`config.mk`:
```
export PLATFORM = asap7
export DESIGN_NAME = ram_window_reader_flat
export DESIGN_NICKNAME = d
export VERILOG_FILES = /design/src/rtl/ram_window_reader_if.sv /design/src/rtl/ram_window_reader.sv /design/src/flat_wrapper.sv
export SDC_FILE = /design/constraint.sdc
export NUM_CORES = 1
export LEC_CHECK = 0
export BUFFER_PORTS_ARGS = -buffer_cell BUFx2_ASAP7_75t_R
export CORE_ASPECT_RATIO = 1.2
export CORE_MARGIN = 1
export CORE_UTILIZATION = 62
export CORNER = WC
export CTS_BUF_LIST = BUFx4_ASAP7_75t_R BUFx8_ASAP7_75t_R BUFx16f_ASAP7_75t_R
export CTS_CLUSTER_DIAMETER = 30
export DETAILED_ROUTE_END_ITERATION = 16
export HOLD_SLACK_MARGIN = 10.0
export PLACE_DENSITY = 0.87
export SETUP_SLACK_MARGIN = 10.0
export SLEW_MARGIN = 20
export SYNTH_ARGS = -nofsm -noshare
export SYNTH_HDL_FRONTEND = slang
export SYNTH_SLANG_ARGS = --single-unit
export TNS_END_PERCENT = 1
```
`constraint.sdc`:
```
# times in ps, capacitances in fF
create_clock -name clk -period 1300 [get_ports clk]
set_input_delay 260 -clock clk [delete_from_list [all_inputs] [get_ports clk]]
set_output_delay 260 -clock clk [all_outputs]
set_load 10 [all_outputs]
```
`src/rtl/ram_window_reader_if.sv`:
```
// rtl/ram_window_reader_if.sv - handshake and bus bundle for ram_window_reader
//
// Purpose: groups the control, RAM read and pixel stream signals of the window
// reader so they can be passed as one port.
// Signals:
//   start, base_addr                 control in (word address of byte 0)
//   busy, done, err                  status out
//   ram_rd, ram_addr                 RAM read request out
//   ram_data_out, ram_data_valid     RAM read return in
//   pix_data, pix_valid, pix_ready   byte stream with valid/ready handshake
//   pix_ch, pix_row, pix_col         coordinates of pix_data
//   pix_eol, pix_last                end of row / end of window markers
// Modports: master = reader side, slave = environment side.
interface ram_window_reader_if #(
  parameter int BAND = 64,
  parameter int AW   = 10,
  parameter int CHW  = 2,
  parameter int ROWW = 2,
  parameter int COLW = 5
);
  logic            start;
  logic [AW-1:0]   base_addr;
  logic            busy;
  logic            done;
  logic            err;
  logic            ram_rd;
  logic [AW-1:0]   ram_addr;
  logic [BAND-1:0] ram_data_out;
  logic            ram_data_valid;
  logic [7:0]      pix_data;
  logic            pix_valid;
  logic            pix_ready;
  logic [CHW-1:0]  pix_ch;
  logic [ROWW-1:0] pix_row;
  logic [COLW-1:0] pix_col;
  logic            pix_eol;
  logic            pix_last;

  modport master (
    input  start, base_addr, ram_data_out, ram_data_valid, pix_ready,
    output busy, done, err, ram_rd, ram_addr,
           pix_data, pix_valid, pix_ch, pix_row, pix_col, pix_eol, pix_last
  );

  modport slave (
    output start, base_addr, ram_data_out, ram_data_valid, pix_ready,
    input  busy, done, err, ram_rd, ram_addr,
           pix_data, pix_valid, pix_ch, pix_row, pix_col, pix_eol, pix_last
  );
endinterface

```
`src/rtl/ram_window_reader.sv`:
```
// rtl/ram_window_reader.sv - read-side initiator streaming a CHANNELS x ROWS x COLS byte window
//
// Purpose: fetches the window stored contiguously from base_addr in a packed byte
// RAM (LANES = BAND/8 bytes per word, byte idx = c*ROWS*COLS + r*COLS + col,
// lane = idx % LANES), unpacks each word and streams bytes in ch/row/col order.
// Ports:
//   clk   clock
//   rst   asynchronous reset, active-high
//   bus   ram_window_reader_if.master (control, RAM read port, pixel stream)
// Optional feature: define RAM_READER_TIMEOUT_EN to abort with err when the RAM
// does not answer within TIMEOUT_CYC wait cycles; otherwise err is tied 0.
module ram_window_reader #(
  parameter int BAND        = 64,
  parameter int DEPTH       = 1024,
  parameter int CHANNELS    = 4,
  parameter int ROWS        = 3,
  parameter int COLS        = 18,
  parameter int TIMEOUT_CYC = 16
) (
  input logic                 clk,
  input logic                 rst,
  ram_window_reader_if.master bus
);
  localparam int LANES   = BAND / 8;
  localparam int AW      = $clog2(DEPTH);
  localparam int LW      = (LANES > 1) ? $clog2(LANES) : 1;
  localparam int N_BYTES = CHANNELS * ROWS * COLS;
  localparam int BW      = $clog2(N_BYTES + 1);
  localparam int CHW     = (CHANNELS > 1) ? $clog2(CHANNELS) : 1;
  localparam int ROWW    = (ROWS > 1) ? $clog2(ROWS) : 1;
  localparam int COLW    = (COLS > 1) ? $clog2(COLS) : 1;

  typedef enum logic [2:0] {S_IDLE, S_REQ, S_WAIT, S_EMIT, S_DONE} state_t;

  state_t          r_state, w_next;
  logic [AW-1:0]   r_base, r_word_idx;
  logic [BW-1:0]   r_byte_idx;
  logic [LW-1:0]   r_lane;
  logic [CHW-1:0]  r_ch;
  logic [ROWW-1:0] r_row;
  logic [COLW-1:0] r_col;
  logic [BAND-1:0] r_buf;

  logic            w_accept, w_hs, w_final, w_word_end, w_timeout;
  logic            w_ram_rd, w_pix_valid, w_busy, w_done;
  logic [AW:0]     w_sum;
  logic [AW-1:0]   w_addr;

  assign w_accept   = (r_state == S_IDLE) && bus.start;
  assign w_hs       = (r_state == S_EMIT) && bus.pix_ready;
  assign w_final    = (r_byte_idx == BW'(N_BYTES - 1));
  // A word is finished after its top lane, or early on the last byte of the window
  // (the remaining lanes of the last word are discarded).
  assign w_word_end = (r_lane == LW'(LANES - 1)) || w_final;

  // Address wraps modulo DEPTH, also for non power-of-two depths.
  assign w_sum  = {1'b0, r_base} + {1'b0, r_word_idx};
  assign w_addr = (w_sum >= (AW+1)'(DEPTH)) ? AW'(w_sum - (AW+1)'(DEPTH)) : w_sum[AW-1:0];

`ifdef RAM_READER_TIMEOUT_EN
  localparam int TW = $clog2(TIMEOUT_CYC + 1);
  logic [TW-1:0] r_tcnt;
  logic          r_err;

  assign w_timeout = (r_state == S_WAIT) && !bus.ram_data_valid &&
                     (r_tcnt == TW'(TIMEOUT_CYC - 1));
  assign bus.err   = r_err;

  always_ff @(posedge clk or posedge rst) begin
    if (rst) begin
      r_tcnt <= '0;
      r_err  <= 1'b0;
    end else begin
      if (w_accept)       r_err <= 1'b0;
      else if (w_timeout) r_err <= 1'b1;
      r_tcnt <= (r_state == S_WAIT) ? r_tcnt + 1'b1 : '0;
    end
  end
`else
  // Timeout disabled: WAIT blocks until the RAM answers.
  assign w_timeout = 1'b0 && (TIMEOUT_CYC > 0);
  assign bus.err   = 1'b0;
`endif

  always_ff @(posedge clk or posedge rst) begin
    if (rst) r_state <= S_IDLE;
    else     r_state <= w_next;
  end

  always_comb begin
    w_next      = r_state;
    w_ram_rd    = 1'b0;
    w_pix_valid = 1'b0;
    w_busy      = 1'b0;
    w_done      = 1'b0;
    unique case (r_state)
      S_IDLE: if (bus.start) w_next = S_REQ;
      S_REQ: begin
        w_ram_rd = 1'b1;
        w_busy   = 1'b1;
        w_next   = S_WAIT;
      end
      S_WAIT: begin
        w_busy = 1'b1;
        if (bus.ram_data_valid) w_next = S_EMIT;
        else if (w_timeout)     w_next = S_IDLE;
      end
      S_EMIT: begin
        w_busy      = 1'b1;
        w_pix_valid = 1'b1;
        if (w_hs && w_word_end) w_next = w_final ? S_DONE : S_REQ;
      end
      S_DONE: begin
        w_done = 1'b1;
        w_next = S_IDLE;
      end
      default: w_next = S_IDLE;
    endcase
  end

  always_ff @(posedge clk or posedge rst) begin
    if (rst) begin
      r_base     <= '0;
      r_word_idx <= '0;
      r_byte_idx <= '0;
      r_lane     <= '0;
      r_ch       <= '0;
      r_row      <= '0;
      r_col      <= '0;
      r_buf      <= '0;
    end else begin
      if (w_accept) begin
        r_base     <= bus.base_addr;
        r_word_idx <= '0;
        r_byte_idx <= '0;
        r_lane     <= '0;
        r_ch       <= '0;
        r_row      <= '0;
        r_col      <= '0;
      end
      // Words start on a lane-0 boundary because the window begins at byte 0 of base_addr.
      if ((r_state == S_WAIT) && bus.ram_data_valid) begin
        r_buf  <= bus.ram_data_out;
        r_lane <= '0;
      end
      if (w_hs) begin
        r_byte_idx <= r_byte_idx + 1'b1;
        r_lane     <= r_lane + 1'b1;
        if (w_word_end && !w_final) r_word_idx <= r_word_idx + 1'b1;
        if (r_col == COLW'(COLS - 1)) begin
          r_col <= '0;
          if (r_row == ROWW'(ROWS - 1)) begin
            r_row <= '0;
            r_ch  <= (r_ch == CHW'(CHANNELS - 1)) ? '0 : r_ch + 1'b1;
          end else begin
            r_row <= r_row + 1'b1;
          end
        end else begin
          r_col <= r_col + 1'b1;
        end
      end
    end
  end

  assign bus.busy      = w_busy;
  assign bus.done      = w_done;
  assign bus.ram_rd    = w_ram_rd;
  assign bus.ram_addr  = w_ram_rd ? w_addr : '0;
  assign bus.pix_valid = w_pix_valid;
  assign bus.pix_data  = w_pix_valid ? r_buf[{r_lane, 3'b000} +: 8] : 8'h00;
  assign bus.pix_ch    = r_ch;
  assign bus.pix_row   = r_row;
  assign bus.pix_col   = r_col;
  assign bus.pix_eol   = w_pix_valid && (r_col == COLW'(COLS - 1));
  assign bus.pix_last  = w_pix_valid && w_final;
endmodule

```
`src/flat_wrapper.sv`:
```
// flat-port wrapper written by rule: the top's interface ports become plain ports
module ram_window_reader_flat 
#(
  parameter int BAND        = 64,
  parameter int DEPTH       = 1024,
  parameter int CHANNELS    = 4,
  parameter int ROWS        = 3,
  parameter int COLS        = 18,
  parameter int TIMEOUT_CYC = 16
)
  (clk, rst, bus_start, bus_base_addr, bus_ram_data_out, bus_ram_data_valid, bus_pix_ready, bus_busy, bus_done, bus_err, bus_ram_rd, bus_ram_addr, bus_pix_data, bus_pix_valid, bus_pix_ch, bus_pix_row, bus_pix_col, bus_pix_eol, bus_pix_last);
  ram_window_reader_if #(.BAND(BAND), .AW(10), .CHW(2), .ROWW(2), .COLW(5)) bus_i ();
  input logic clk;
  input logic rst;
  input wire logic [$bits(bus_i.start)-1:0] bus_start;
  input wire logic [$bits(bus_i.base_addr)-1:0] bus_base_addr;
  input wire logic [$bits(bus_i.ram_data_out)-1:0] bus_ram_data_out;
  input wire logic [$bits(bus_i.ram_data_valid)-1:0] bus_ram_data_valid;
  input wire logic [$bits(bus_i.pix_ready)-1:0] bus_pix_ready;
  output wire logic [$bits(bus_i.busy)-1:0] bus_busy;
  output wire logic [$bits(bus_i.done)-1:0] bus_done;
  output wire logic [$bits(bus_i.err)-1:0] bus_err;
  output wire logic [$bits(bus_i.ram_rd)-1:0] bus_ram_rd;
  output wire logic [$bits(bus_i.ram_addr)-1:0] bus_ram_addr;
  output wire logic [$bits(bus_i.pix_data)-1:0] bus_pix_data;
  output wire logic [$bits(bus_i.pix_valid)-1:0] bus_pix_valid;
  output wire logic [$bits(bus_i.pix_ch)-1:0] bus_pix_ch;
  output wire logic [$bits(bus_i.pix_row)-1:0] bus_pix_row;
  output wire logic [$bits(bus_i.pix_col)-1:0] bus_pix_col;
  output wire logic [$bits(bus_i.pix_eol)-1:0] bus_pix_eol;
  output wire logic [$bits(bus_i.pix_last)-1:0] bus_pix_last;
  assign bus_i.start = bus_start;
  assign bus_i.base_addr = bus_base_addr;
  assign bus_i.ram_data_out = bus_ram_data_out;
  assign bus_i.ram_data_valid = bus_ram_data_valid;
  assign bus_i.pix_ready = bus_pix_ready;
  assign bus_busy = bus_i.busy;
  assign bus_done = bus_i.done;
  assign bus_err = bus_i.err;
  assign bus_ram_rd = bus_i.ram_rd;
  assign bus_ram_addr = bus_i.ram_addr;
  assign bus_pix_data = bus_i.pix_data;
  assign bus_pix_valid = bus_i.pix_valid;
  assign bus_pix_ch = bus_i.pix_ch;
  assign bus_pix_row = bus_i.pix_row;
  assign bus_pix_col = bus_i.pix_col;
  assign bus_pix_eol = bus_i.pix_eol;
  assign bus_pix_last = bus_i.pix_last;
  ram_window_reader #(.BAND(BAND), .DEPTH(DEPTH), .CHANNELS(CHANNELS), .ROWS(ROWS), .COLS(COLS), .TIMEOUT_CYC(TIMEOUT_CYC)) u_core (.clk(clk), .rst(rst), .bus(bus_i));
endmodule
```
Yosys cells after proc, flatten, opt, wreduce, memory -nomap -nowiden
Cells that the tools add are included.
{"block": "classes", "addsub": 8, "shifts": 1, "reduce_logical": 14, "n_eq_ne": 12, "order_cmp": 1, "n_mux": 32}
{"operator": "64-bit by 7-bit indexed part select with 8-bit output", "count": 1}
{"operator": "10-bit 2-to-1 mux", "count": 5}
{"operator": "8-bit 2-to-1 mux", "count": 3}
{"operator": "3-bit 2-to-1 mux", "count": 7}
{"operator": "2-bit 2-to-1 mux", "count": 9}
{"operator": "5-bit 2-to-1 mux", "count": 3}
{"operator": "3-bit one-hot mux with 4 select lines", "count": 1}
{"operator": "10-bit by 10-bit adder with 11-bit output", "count": 1}
{"operator": "11-bit greater-or-equal comparator (second input constant)", "count": 1}
{"operator": "10-bit by 1-bit adder with 10-bit output (second input constant)", "count": 1}
{"operator": "10-bit by 1-bit subtractor with 10-bit output (second input constant)", "count": 1}
{"operator": "8-bit by 1-bit adder with 8-bit output (second input constant)", "count": 1}
{"operator": "8-bit == test (second input constant)", "count": 1}
{"operator": "1-bit logical AND", "count": 7}
{"operator": "3-bit by 2-bit == test with 1-bit output (second input constant)", "count": 2}
{"operator": "3-bit == test (second input constant)", "count": 2}
{"operator": "2-bit inequality test (second input constant)", "count": 3}
{"operator": "5-bit by 1-bit adder with 5-bit output (second input constant)", "count": 1}
{"operator": "5-bit == test (second input constant)", "count": 1}
{"operator": "2-bit by 1-bit adder with 2-bit output (second input constant)", "count": 2}
{"operator": "2-bit == test (second input constant)", "count": 2}
{"operator": "1-bit 2-to-1 mux", "count": 4}
{"operator": "3-bit by 1-bit adder with 3-bit output (second input constant)", "count": 1}
{"operator": "3-bit by 1-bit == test with 1-bit output (second input constant)", "count": 1}
{"operator": "other kinds (7)", "count": 7}
{"block": "word_totals", "wordCells": 77, "out_inout_bits": 34, "regBits": 107, "in_bits": 79}

Depth between registers and ports, before layout
Gate-level depths: netlist of run 1.
{"block": "logic_depth", "word_depth": 6, "mapped_depth": 9, "depth_no_buf": 8}

Least setup slack after synthesis of run 1
Ideal clock, no wire load.
{"block": "synth_path", "path_kind": "register to output", "start": "reg u_core.r_word_idx[1]", "end": "out bus_ram_addr[8]", "t_required_ps": 1040.0, "path_stages_with_launch": 9, "slack_ps": 570.0, "n_path_buf": 0, "t_arrival_ps": 470.0, "cell_sequence": "DFFASRHQNx1 INVx1 FAx1 MAJx2 OA221x2 OR3x1 AND3x1 XNOR2x2 AND2x2"}
{"block": "synth_between", "elab_chain_cells": 4, "elab_cells_between_ends": 5, "classes_between": "2 x add/sub; 1 x order compare; 2 x mux"}
{"element": "from (decl)", "line": "ram_window_reader.sv:36", "text": "logic [AW-1:0] r_base, r_word_idx;"}
{"element": "from (signal assigned)", "line": "ram_window_reader.sv:149", "text": "if (w_word_end && !w_final) r_word_idx <= r_word_idx + 1'b1;"}
{"element": "10-bit by 10-bit adder with 11-bit output *", "line": "ram_window_reader.sv:57", "text": "assign w_sum = {1'b0, r_base} + {1'b0, r_word_idx};"}
{"element": "10-bit by 1-bit subtractor with 10-bit output or 11-bit greater-or-equal comparator (tied branches)", "line": "ram_window_reader.sv:58", "text": "assign w_addr = (w_sum >= (AW+1)'(DEPTH)) ? AW'(w_sum - (AW+1)'(DEPTH)) : w_sum[AW-1:0];"}
{"element": "10-bit 2-to-1 mux *", "line": "ram_window_reader.sv:58"}
{"element": "10-bit 2-to-1 mux *", "line": "ram_window_reader.sv:168", "text": "assign bus.ram_addr = w_ram_rd ? w_addr : '0;"}
{"element": "to (decl)", "line": "flat_wrapper.sv:24", "text": "output wire logic [$bits(bus_i.ram_addr)-1:0] bus_ram_addr;"}
Mark *: on every way between the ends. The rest lies on a longest branch, timed or not.

Worst setup path in the final report of run 1
{"block": "layout_path", "start": "reg u_core.r_word_idx[0]", "end": "out bus_ram_addr[8]"}
The elaborated chain is that of the path after synthesis.

==> results of run 1 <==
## final timing paths
check / slack (ps) / from / depth (start not counted) / endpoint
hold / removal: 87 / u_core.r_byte_idx[2] / 1 / u_core.r_byte_idx[2]
min in group asynchronous: 198 / rst / 2 / u_core.r_buf[34]
max in group asynchronous: 865 / rst / 5 / u_core.r_word_idx[1]
hold reg to reg: 87 / u_core.r_byte_idx[2] / 1 / u_core.r_byte_idx[2]
setup / recovery: 405 / u_core.r_word_idx[0] / 9 / bus_ram_addr[8]
setup reg to reg: 703 / u_core.r_state[0] / 6 / u_core.r_buf[36]
## stage by stage
step           cell area (um^2)  hold WS [ps]  total power, mW  cells  utilization
2_1_floorplan              96.8          83.5            0.393    773            -
3_3_place_gp                104          86.5            0.418    936        0.711
3_5_place_dp                104          88.4            0.423    936        0.711
4_1_cts                     106          88.5            0.463    952        0.722
5_1_grt                     107          90.0            0.480    956        0.730
6_report                    107          87.1            0.465    956        0.730
## power groups by stage
| stage | combinational (mW) | clock (mW) | sequential (mW) |
|---|---|---|---|
| 2_1_floorplan | 0.242 | 0 | 0.151 |
| 3_3_place_gp | 0.256 | 0 | 0.163 |
| 3_5_place_dp | 0.260 | 0 | 0.164 |
| 4_1_cts | 0.261 | 0.0407 | 0.162 |
| 5_1_grt | 0.273 | 0.0426 | 0.164 |
| 6_report | 0.263 | 0.0404 | 0.162 |
## kinds of logic after synthesis
kind of cell / Yosys count
other: 2
DFF: 107
buffers and inverters: 118
AOI/OAI and AO/OA: 183
xor gates and xnor gates: 16
adders and majority gates: 4
and+or+nand+nor: 237
## cell usage after synthesis (3+ instances only)
cell | count | area (um^2)
AO21x1 | 26 | 2.27
INVx1 | 66 | 2.89
AOI21x1 | 3 | 0.350
OR2x2 | 9 | 0.787
OA21x2 | 86 | 8.78
BUFx3 | 3 | 0.262
OA22x2 | 6 | 0.875
NAND2x1 | 112 | 9.80
AOI211x1 | 3 | 0.525
NOR2x1 | 19 | 1.66
AO21x2 | 3 | 0.306
DFFASRHQNx1 | 107 | 40.6
OA211x2 | 37 | 4.32
AO32x1 | 3 | 0.350
BUFx2 | 44 | 3.21
AND3x1 | 27 | 2.36
OR3x1 | 28 | 2.45
XOR2x2 | 8 | 1.28
XNOR2x2 | 8 | 1.28
OAI21x1 | 10 | 1.17
OR4x1 | 3 | 0.306
AND2x2 | 25 | 2.19
MAJx2 | 3 | 0.394
## worst max-delay path, cell delays in order (launching register included)
cell,delay [ps]
DFFASRHQNx1,140
NOR2x1,35
FAx1,42
MAJx2,55
OA221x2,60
OR3x1,47
AND3x1,26
XNOR2x2,43
AND2x2,28
BUFx2,57
## flip-flops by register name, indices dropped and copies added, names as in the netlist
| name | flops |
|---|---|
| u_core.r_byte_idx | 8 |
| u_core.r_lane | 3 |
| u_core.r_state | 3 |
| u_core.bus.pix_ch | 2 |
| u_core.bus.pix_col | 5 |
| u_core.r_buf | 64 |
| u_core.r_base | 10 |
| u_core.bus.pix_row | 2 |
| u_core.r_word_idx | 10 |
## metal layers
layer  track usage  wire length, um  part of all wire  vias to the layer above
M3           0.237              971              0.54                      400
M2           0.227              579              0.32                     3590
M5          0.0417               75             0.042                        0
M4          0.0264              173             0.096                       61
M7               0                0                 0                        -
M1               -                -                 -                     2478
M6               0                0                 0                        0
## cell type report
| cell class | instances | area [um^2] | area share |
|---|---|---|---|
| sequential | 107 | 40.6 | 0.380 |
| tie | 108 | 4.72 | 0.0442 |
| multi-input combinational | 440 | 44.5 | 0.416 |
| timing repair buffer | 120 | 9.62 | 0.0901 |
| clock buffer | 11 | 1.20 | 0.0112 |
| inverter | 67 | 2.99 | 0.0280 |
| clock inverter | 5 | 0.452 | 0.00423 |
| tap | 98 | 2.86 | 0.0267 |
==> flow_metrics.tcl, run 1 <==
set metrics [dict create \
    avgSynthCellArea_um2 0.138 \
    synth_ff_type "DFFASRHQNx1" \
    clock_sinks 107 \
    cts-root-buf "BUFx4" \
    power_frac_clock 0.087 \
    netlist_instances 667 \
    grt_pass1_vias 6212 \
    ys_ff_latch 107 \
    vdd_drop_max_v 0.00255 \
    firstDrtPassIters 4 \
    power_density_nw_per_um2 4350 \
    die_x_um 13.1 \
    wl_um 1800 \
    critical_path_class "reg -> out" \
    clock_latency_ps 99 \
    area_growth_pct 16.0 \
    rows 49 \
    postCtsSetupBuffers 0 \
    crit_fanout 8 \
    via_count 6529 \
    cts_inserted_buffers 9 \
    insertedDiodeCount 0 \
    final.setup.tns_ps 0 \
    mostFrequentLayoutCells "112 x NAND2x1, 112 x BUFx2, 107 x DFFASRHQNx1, 107 x TIEHIx1, 86 x OA21x2" \
    synthAdderAreaFrac 0.00649 \
    drt.antenna.violating_nets 0 \
    synth-compound-area-share 0.217 \
    tritoncts "done" \
    place_ws_ps 523 \
    fin_crit_ps 895 \
    crit_arrival_ps 635 \
    dieArea_um2 202 \
    synthXorXnorAreaFrac 0.0279 \
    drive_above_1_share 0.387 \
    drtIter0Drc 150 \
    wire_per_inst_um 1.88 \
    rsz0062_at_grt "no" \
    overflow 0 \
    p_seq_frac 0.348 \
    min_period_over_period 0.688 \
    max_clock_freq_ghz 1.12 \
    worstMarginPinSlew_ps 211 \
    grt_usage 0.109 \
    post-route-drc-count 0 \
    startpoint_type "flop" \
    fin_nets 933 \
    slew_viol_final 0 \
    viasPerCell 6.83 \
    crit_path_end_kind "output pin" \
    ios 113 \
    p_sw_uw 198 \
    drv_cap 0 \
    syn-cell-area_um2 92.1 \
    switching_share 0.427 \
    grt_max_degree 73 \
    start_util 0.629 \
    die_h_um 15.4 \
    intPower_uw 266 \
    core-area_um2 146 \
    synth_comb_area_leader "simple AND/OR/NAND/NOR gates" \
    async_reset_ff_frac 1.00 \
    cts_max_level 3 \
    holdBufCountCts 0 \
    setup_viol 0 \
    io_buffers 111 \
    min_path_type "reg -> reg" \
    ys_warn_count 1 \
    gp_congestion 0.521 \
    ys_seq_area_frac 0.440 \
    skew_ps 6.87 \
    leakagePower_nw 1010 \
    status "finished, final reports clean" \
    cp.required_ps 1040 \
    synthSimpleGateAreaFrac 0.232 \
    comb_power_share 0.565 \
    nFillCells 778 \
    setup_slack_ps 405 \
    cts_resized 0 \
    place_hpwl_um 1330 \
    hold_viol_final 0 \
    clockBufferDepth 2 \
    grt_pass1_wl_um 2890 \
    path_clk_slew_ps 46 \
    max-slew-margin-rel 0.341 \
    synthDistinctLibCells 45 \
]
No activity file was read; power rests on OpenSTA's default activity.
==> run 2, diff against run 1 <==
CORE_UTILIZATION = 52   (was 62)
PLACE_DENSITY = 0.78   (was 0.87)
clock period = 820 ps   (was 1300 ps; I/O delays follow)
==> run 2 against run 1 <==
  * Sequential cell count unchanged
  * Clock power increased by 60%
  * Critical endpoint unchanged
  * Die area increased by 16%
  * First-iteration DRC count increased by 29%
  * Clock skew down 0.17 ps
  * Largest cell class unchanged
  * Clock-buffer cell count is the same
==> flow_metrics.tcl, run 2 (synthesized netlist as in run 1, its figures left out) <==
set metrics [dict create \
    start_util 0.532 \
    clock_sinks 107 \
    p_total_uw 737 \
    min_period_over_period 0.960 \
    hold_viol_final 0 \
    p_seq_frac 0.344 \
    path_buf_inv 1 \
    drv_cap 0 \
    drtIter0Drc 194 \
    clock_latency_ps 97 \
    critical_path_class "reg -> out" \
    post-route-drc-count 0 \
    drt.antenna.violating_nets 0 \
    grt_usage 0.0935 \
    mostFrequentLayoutCells "116 x BUFx2, 112 x NAND2x1, 107 x DFFASRHQNx1, 107 x TIEHIx1, 86 x OA21x2" \
    setup_viol 0 \
    dieArea_um2 235 \
    cp.required_ps 656 \
    final.setup.tns_ps 0 \
    die_x_um 14.2 \
    grt_pass1_vias 6109 \
    intPower_uw 423 \
    power_frac_clock 0.087 \
    crit_arrival_ps 623 \
    cts_inserted_buffers 9 \
    path_delay_family "simple AND/OR/NAND/NOR gates" \
    grt_pass1_wl_um 2860 \
    ios 113 \
    crit_fanout 6 \
    leakagePower_nw 1010 \
    tritoncts "done" \
    max-slew-margin-rel 0.224 \
    core-area_um2 173 \
    stdcell_count 968 \
    firstDrtPassIters 4 \
    wl_um 1800 \
    rsz0062_at_grt "no" \
    rows 53 \
    holdBufCountCts 0 \
    area_growth_pct 16.9 \
    comb_power_share 0.569 \
    min_path_type "in -> async" \
    max_stage_delay_ps 128 \
    largest_reg_flops 64 \
    postCtsSetupBuffers 0 \
    max_clock_freq_ghz 1.27 \
    startpoint_type "flop" \
    io_buffers 111 \
    clockBufferDepth 2 \
    r2r_cells 6 \
    dp_cells 945 \
    vdd_drop_max_v 0.00179 \
    drive_above_1_share 0.390 \
    viasPerCell 6.66 \
    worstMarginPinSlew_ps 248 \
    wire_per_inst_um 1.86 \
    die_h_um 16.6 \
    fin_crit_ps 787 \
    p_sw_uw 313 \
    switching_share 0.425 \
    via_count 6451 \
    path_clk_slew_ps 47 \
    place_hpwl_um 1320 \
    top_regs "u_core.r_buf (64), u_core.r_base (10), u_core.r_word_idx (10)" \
    grt_max_degree 73 \
    insertedDiodeCount 0 \
    cts_resized 0 \
    overflow 0 \
    gp_congestion 0.565 \
    cp.depth 9 \
    fin_nets 937 \
    regMostFlops "u_core.r_buf" \
    skew_ps 6.69 \
    crit_chain "NOR2x1 -> FAx1 -> MAJx2 -> OA221x2 -> OR3x1 -> AND3x1 -> XNOR2x2 -> AND2x2 -> BUFx2" \
    status "finished, final reports clean" \
    power_density_nw_per_um2 6840 \
    mostFrequentLayoutCell "BUFx2" \
    cts_max_level 3 \
    slew_viol_final 0 \
    cp_slowest_cell "DFFASRHQNx1" \
    cts-root-buf "BUFx4" \
    crit_path_end_kind "output pin" \
]
-- run 2: cell count changes in the layout (fill, tap and decap cells not counted), sizes merged --
cell	delta
CKINVDC	+1
INV	-1
BUF	+4
-- run 2: per-stage QoR --
step / util / cell area (um^2) / hold WS [ps] / setup slack (ps)
floorplan: - / 96.8 / 83.5 / 152
global placement: 0.604 / 104 / 86.2 / 145
detailed placement: 0.604 / 104 / 91.7 / 136
CTS: 0.615 / 106 / 87.6 / 16.7
global route: 0.622 / 108 / 58.0 / 13.0
finish: 0.622 / 108 / 68.6 / 32.9
-- run 2: routing by layer --
| layer | vias to the layer above | wire length (um) | global-route usage |
|---|---|---|---|
| M7 | - | 0 | 0 |
| M2 | 3515 | 601 | 0.202 |
| M4 | 67 | 177 | 0.0253 |
| M3 | 383 | 952 | 0.198 |
| M5 | 0 | 69 | 0.0312 |
| M1 | 2486 | - | - |
| M6 | 0 | 0 | 0 |
-- run 2: final timing paths --
check	start	end	slack, ps
max	u_core.r_word_idx[0]	bus_ram_addr[8]	33
min	rst	u_core.r_base[3]	69
max reg2reg	u_core.r_state[1]	u_core.r_word_idx[8]	238
min reg2reg	u_core.r_byte_idx[5]	u_core.r_byte_idx[5]	91
max in group asynchronous	rst	u_core.r_byte_idx[6]	577
min in group clk	u_core.r_byte_idx[5]	u_core.r_byte_idx[5]	91
-- run 2: power groups by stage --
stage	sequential, mW	combinational, mW	clock (mW)
6_report	0.253	0.420	0.0645
5_1_grt	0.258	0.436	0.0688
4_1_cts	0.254	0.415	0.0656
3_5_place_dp	0.257	0.413	0
3_3_place_gp	0.255	0.409	0
2_1_floorplan	0.240	0.383	0
-- run 2: layout make-up --
cell class / count / area, um^2
sequential: 107 / 40.6
multi-input combinational: 440 / 44.5
tap: 106 / 3.09
tie: 108 / 4.72
clock buffer: 11 / 1.27
inverter: 67 / 2.99
clock inverter: 5 / 0.627
fill: 926 / 65.3
timing repair buffer: 124 / 10.0
-- run 2: worst reg2reg max path, stage delays in order (launching register included) --
cell,delay [ps]
DFFASRHQNx1,146
NOR2x2,37
AND3x1,123
OA211x2,78
AND4x2,92
AND3x1,53
AO21x2,31
==> run 3, diff against run 2 <==
ABC_AREA = 1   (was unset)
==> run 3 against run 2 <==
  * Clock power shrank 3.6%
  * Sequential cell count unchanged
  * Worst setup slack improved by 41 ps
  * Critical path type unchanged
==> flow_metrics.tcl, run 3 <==
set metrics [dict create \
    leakagePower_nw 1020 \
    drtIter0Drc 229 \
    insertedDiodeCount 0 \
    postCtsSetupBuffers 0 \
    largest_reg_flops 64 \
    viasPerCell 6.69 \
    wire_per_inst_um 1.92 \
    p_seq_frac 0.363 \
    hold_viol_final 0 \
    cts_max_level 3 \
    synth.most_common_cell "DFFASRHQNx1" \
    avgSynthCellArea_um2 0.139 \
    die_x_um 14.1 \
    regMostFlops "u_core.r_buf" \
    io_buffers 111 \
    syn-cell-area_um2 91.3 \
    path_delay_family "buffers and inverters" \
    drt.antenna.violating_nets 0 \
    power_density_nw_per_um2 6080 \
    synth_commonest_cells "107 x DFFASRHQNx1, 97 x AO21x1, 95 x NAND2x1, 74 x OA21x2, 60 x INVx1" \
    cts-root-buf "BUFx4" \
    fin_crit_ps 746 \
    rows 53 \
    start_util 0.530 \
    r2r_cells 7 \
    gp_congestion 0.536 \
    grt_usage 0.0997 \
    synth_area_leaders "DFFASRHQNx1 44%, AO21x1 9.3%, NAND2x1 9.1%, OA21x2 8.3%, NOR2x1 3.4%" \
    async_reset_ff_frac 1.00 \
    crit_arrival_ps 582 \
    ys_ff_latch 107 \
    crit_path_end_kind "output pin" \
    yosys.area.top_type "DFFASRHQNx1" \
    cp_slowest_cell "INVx1" \
    clock_latency_ps 100 \
    clockBufferDepth 2 \
    max_stage_delay_ps 103 \
    setup_slack_ps 74.3 \
    place_hpwl_um 1420 \
    die_h_um 16.5 \
    min_path_type "in -> async" \
    core-area_um2 172 \
    synth_ff_type "DFFASRHQNx1" \
    cts_inserted_buffers 9 \
    power_frac_clock 0.096 \
    max_clock_freq_ghz 1.34 \
    critical_path_class "reg -> out" \
    path_buf_inv 3 \
    setup_viol 0 \
    dieArea_um2 233 \
    ys_warn_count 1 \
    via_count 6441 \
    ys_seq_area_frac 0.444 \
    mostFrequentLayoutCells "113 x BUFx2, 107 x DFFASRHQNx1, 107 x TIEHIx1" \
    clock_sinks 107 \
    crit_top_cell "AO21x1" \
    max-slew-margin-rel 0.278 \
    drv_cap 0 \
    path_clk_slew_ps 49 \
    grt_pass1_wl_um 2960 \
    drive_above_1_share 0.306 \
    cp.depth 7 \
    nFillCells 912 \
    min_period_over_period 0.909 \
    cp.required_ps 656 \
    comb_power_share 0.542 \
    place_ws_ps 200 \
    crit_fanout 19 \
    cts_resized 0 \
    area_growth_pct 17.0 \
    grt_max_degree 72 \
    overflow 0 \
    status "finished, final reports clean" \
    synth_top_area_share 0.444 \
    startpoint_type "flop" \
    holdBufCountCts 0 \
    final.setup.tns_ps 0 \
    ios 113 \
    vdd_drop_max_v 0.00158 \
    skew_ps 7.87 \
    slew_viol_final 0 \
    wl_um 1850 \
    rsz0062_at_grt "no" \
    post-route-drc-count 0 \
    top_regs "u_core.r_buf (64), u_core.r_base (10), u_core.r_word_idx (10)" \
    p_sw_uw 287 \
    fin_nets 932 \
    synthDistinctLibCells 36 \
    mostFrequentLayoutCell "BUFx2" \
    intPower_uw 361 \
    tritoncts "done" \
    crit_chain "BUFx2 -> INVx1 -> AO21x1 -> AO21x1 -> AO21x1 -> AOI21x1 -> BUFx2" \
    firstDrtPassIters 3 \
    switching_share 0.443 \
    netlist_instances 659 \
    worstMarginPinSlew_ps 231 \
    grt_pass1_vias 6143 \
]
==> run 3: cell count changes after synthesis, sizes merged, moves of 10 or more <==
cell / before / now
OA21: 86 / 74
OA211: 37 / 0
OAI21: 10 / 22
NAND3: 2 / 12
AO21: 29 / 98
AND3: 27 / 16
AOI21: 3 / 23
NAND2: 112 / 98
OR3: 28 / 5
NOR2: 20 / 41
==> run 3: path summary, 6_finish.rpt <==
check	slack (ps)	start	endpoint
max	74	u_core.r_lane[1]	bus_pix_data[3]
max in group asynchronous	554	rst	u_core.r_buf[59]
min	67	rst	u_core.r_base[9]
min reg2reg	89	u_core.bus.pix_row[0]	u_core.bus.pix_row[0]
max reg2reg	266	u_core.r_state[2]	u_core.r_word_idx[8]
min in group clk	87	bus_base_addr[9]	u_core.r_base[9]
==> run 3: layer usage <==
layer  track usage  share of wire  vias up  wire length, um
M4          0.0259          0.099       64              184
M3           0.221           0.54      388              998
M7               0              0        -                0
M6               0              0        0                0
M2           0.206           0.32     3549              596
M5          0.0324          0.038        0               70
M1               -              -     2440                -
==> run 3: cells by family (layout without fill, tap and decap cells) <==
logic type / Yosys count / count (layout) / share of synthesized area
compound gates: 230 / 230 / 0.252
simple gates: 201 / 201 / 0.213
buf+inv: 108 / 200 / 0.0706
flops: 107 / 107 / 0.444
xor+xnor: 9 / 9 / 0.0158
fa+ha+maj: 2 / 2 / 0.00367
other cells: 2 / 108 / 0.000958
==> run 3: final cells by class <==
type	count	area [um^2]	area share
flip-flops and latches	107	40.6	0.380
well taps	106	3.09	0.0289
clock inverters	7	0.642	0.00601
repair buffers	120	9.70	0.0908
multi-input cells	442	44.2	0.414
inverters	64	2.95	0.0276
clock buffers	9	0.919	0.00860
tie cells	108	4.72	0.0442
==> run 3: through the flow <==
stage               area [um^2]  power [mW]  utilization  hold slack, ps  cells
finish                      107       0.649        0.620            67.1    963
global route                107       0.671        0.620            60.2    963
CTS                         106       0.648        0.616            83.6    961
detailed placement          105       0.588        0.607            89.0    945
global placement            104       0.580        0.604            86.1    943
floorplan                  95.9       0.544            -            83.8    765
==> run 3: power groups by stage <==
stage	Combinational, mW	Clock, mW	Sequential (mW)
2_1_floorplan	0.316	0	0.229
3_3_place_gp	0.342	0	0.238
3_5_place_dp	0.349	0	0.238
4_1_cts	0.350	0.0628	0.235
5_1_grt	0.366	0.0663	0.239
6_report	0.351	0.0622	0.235
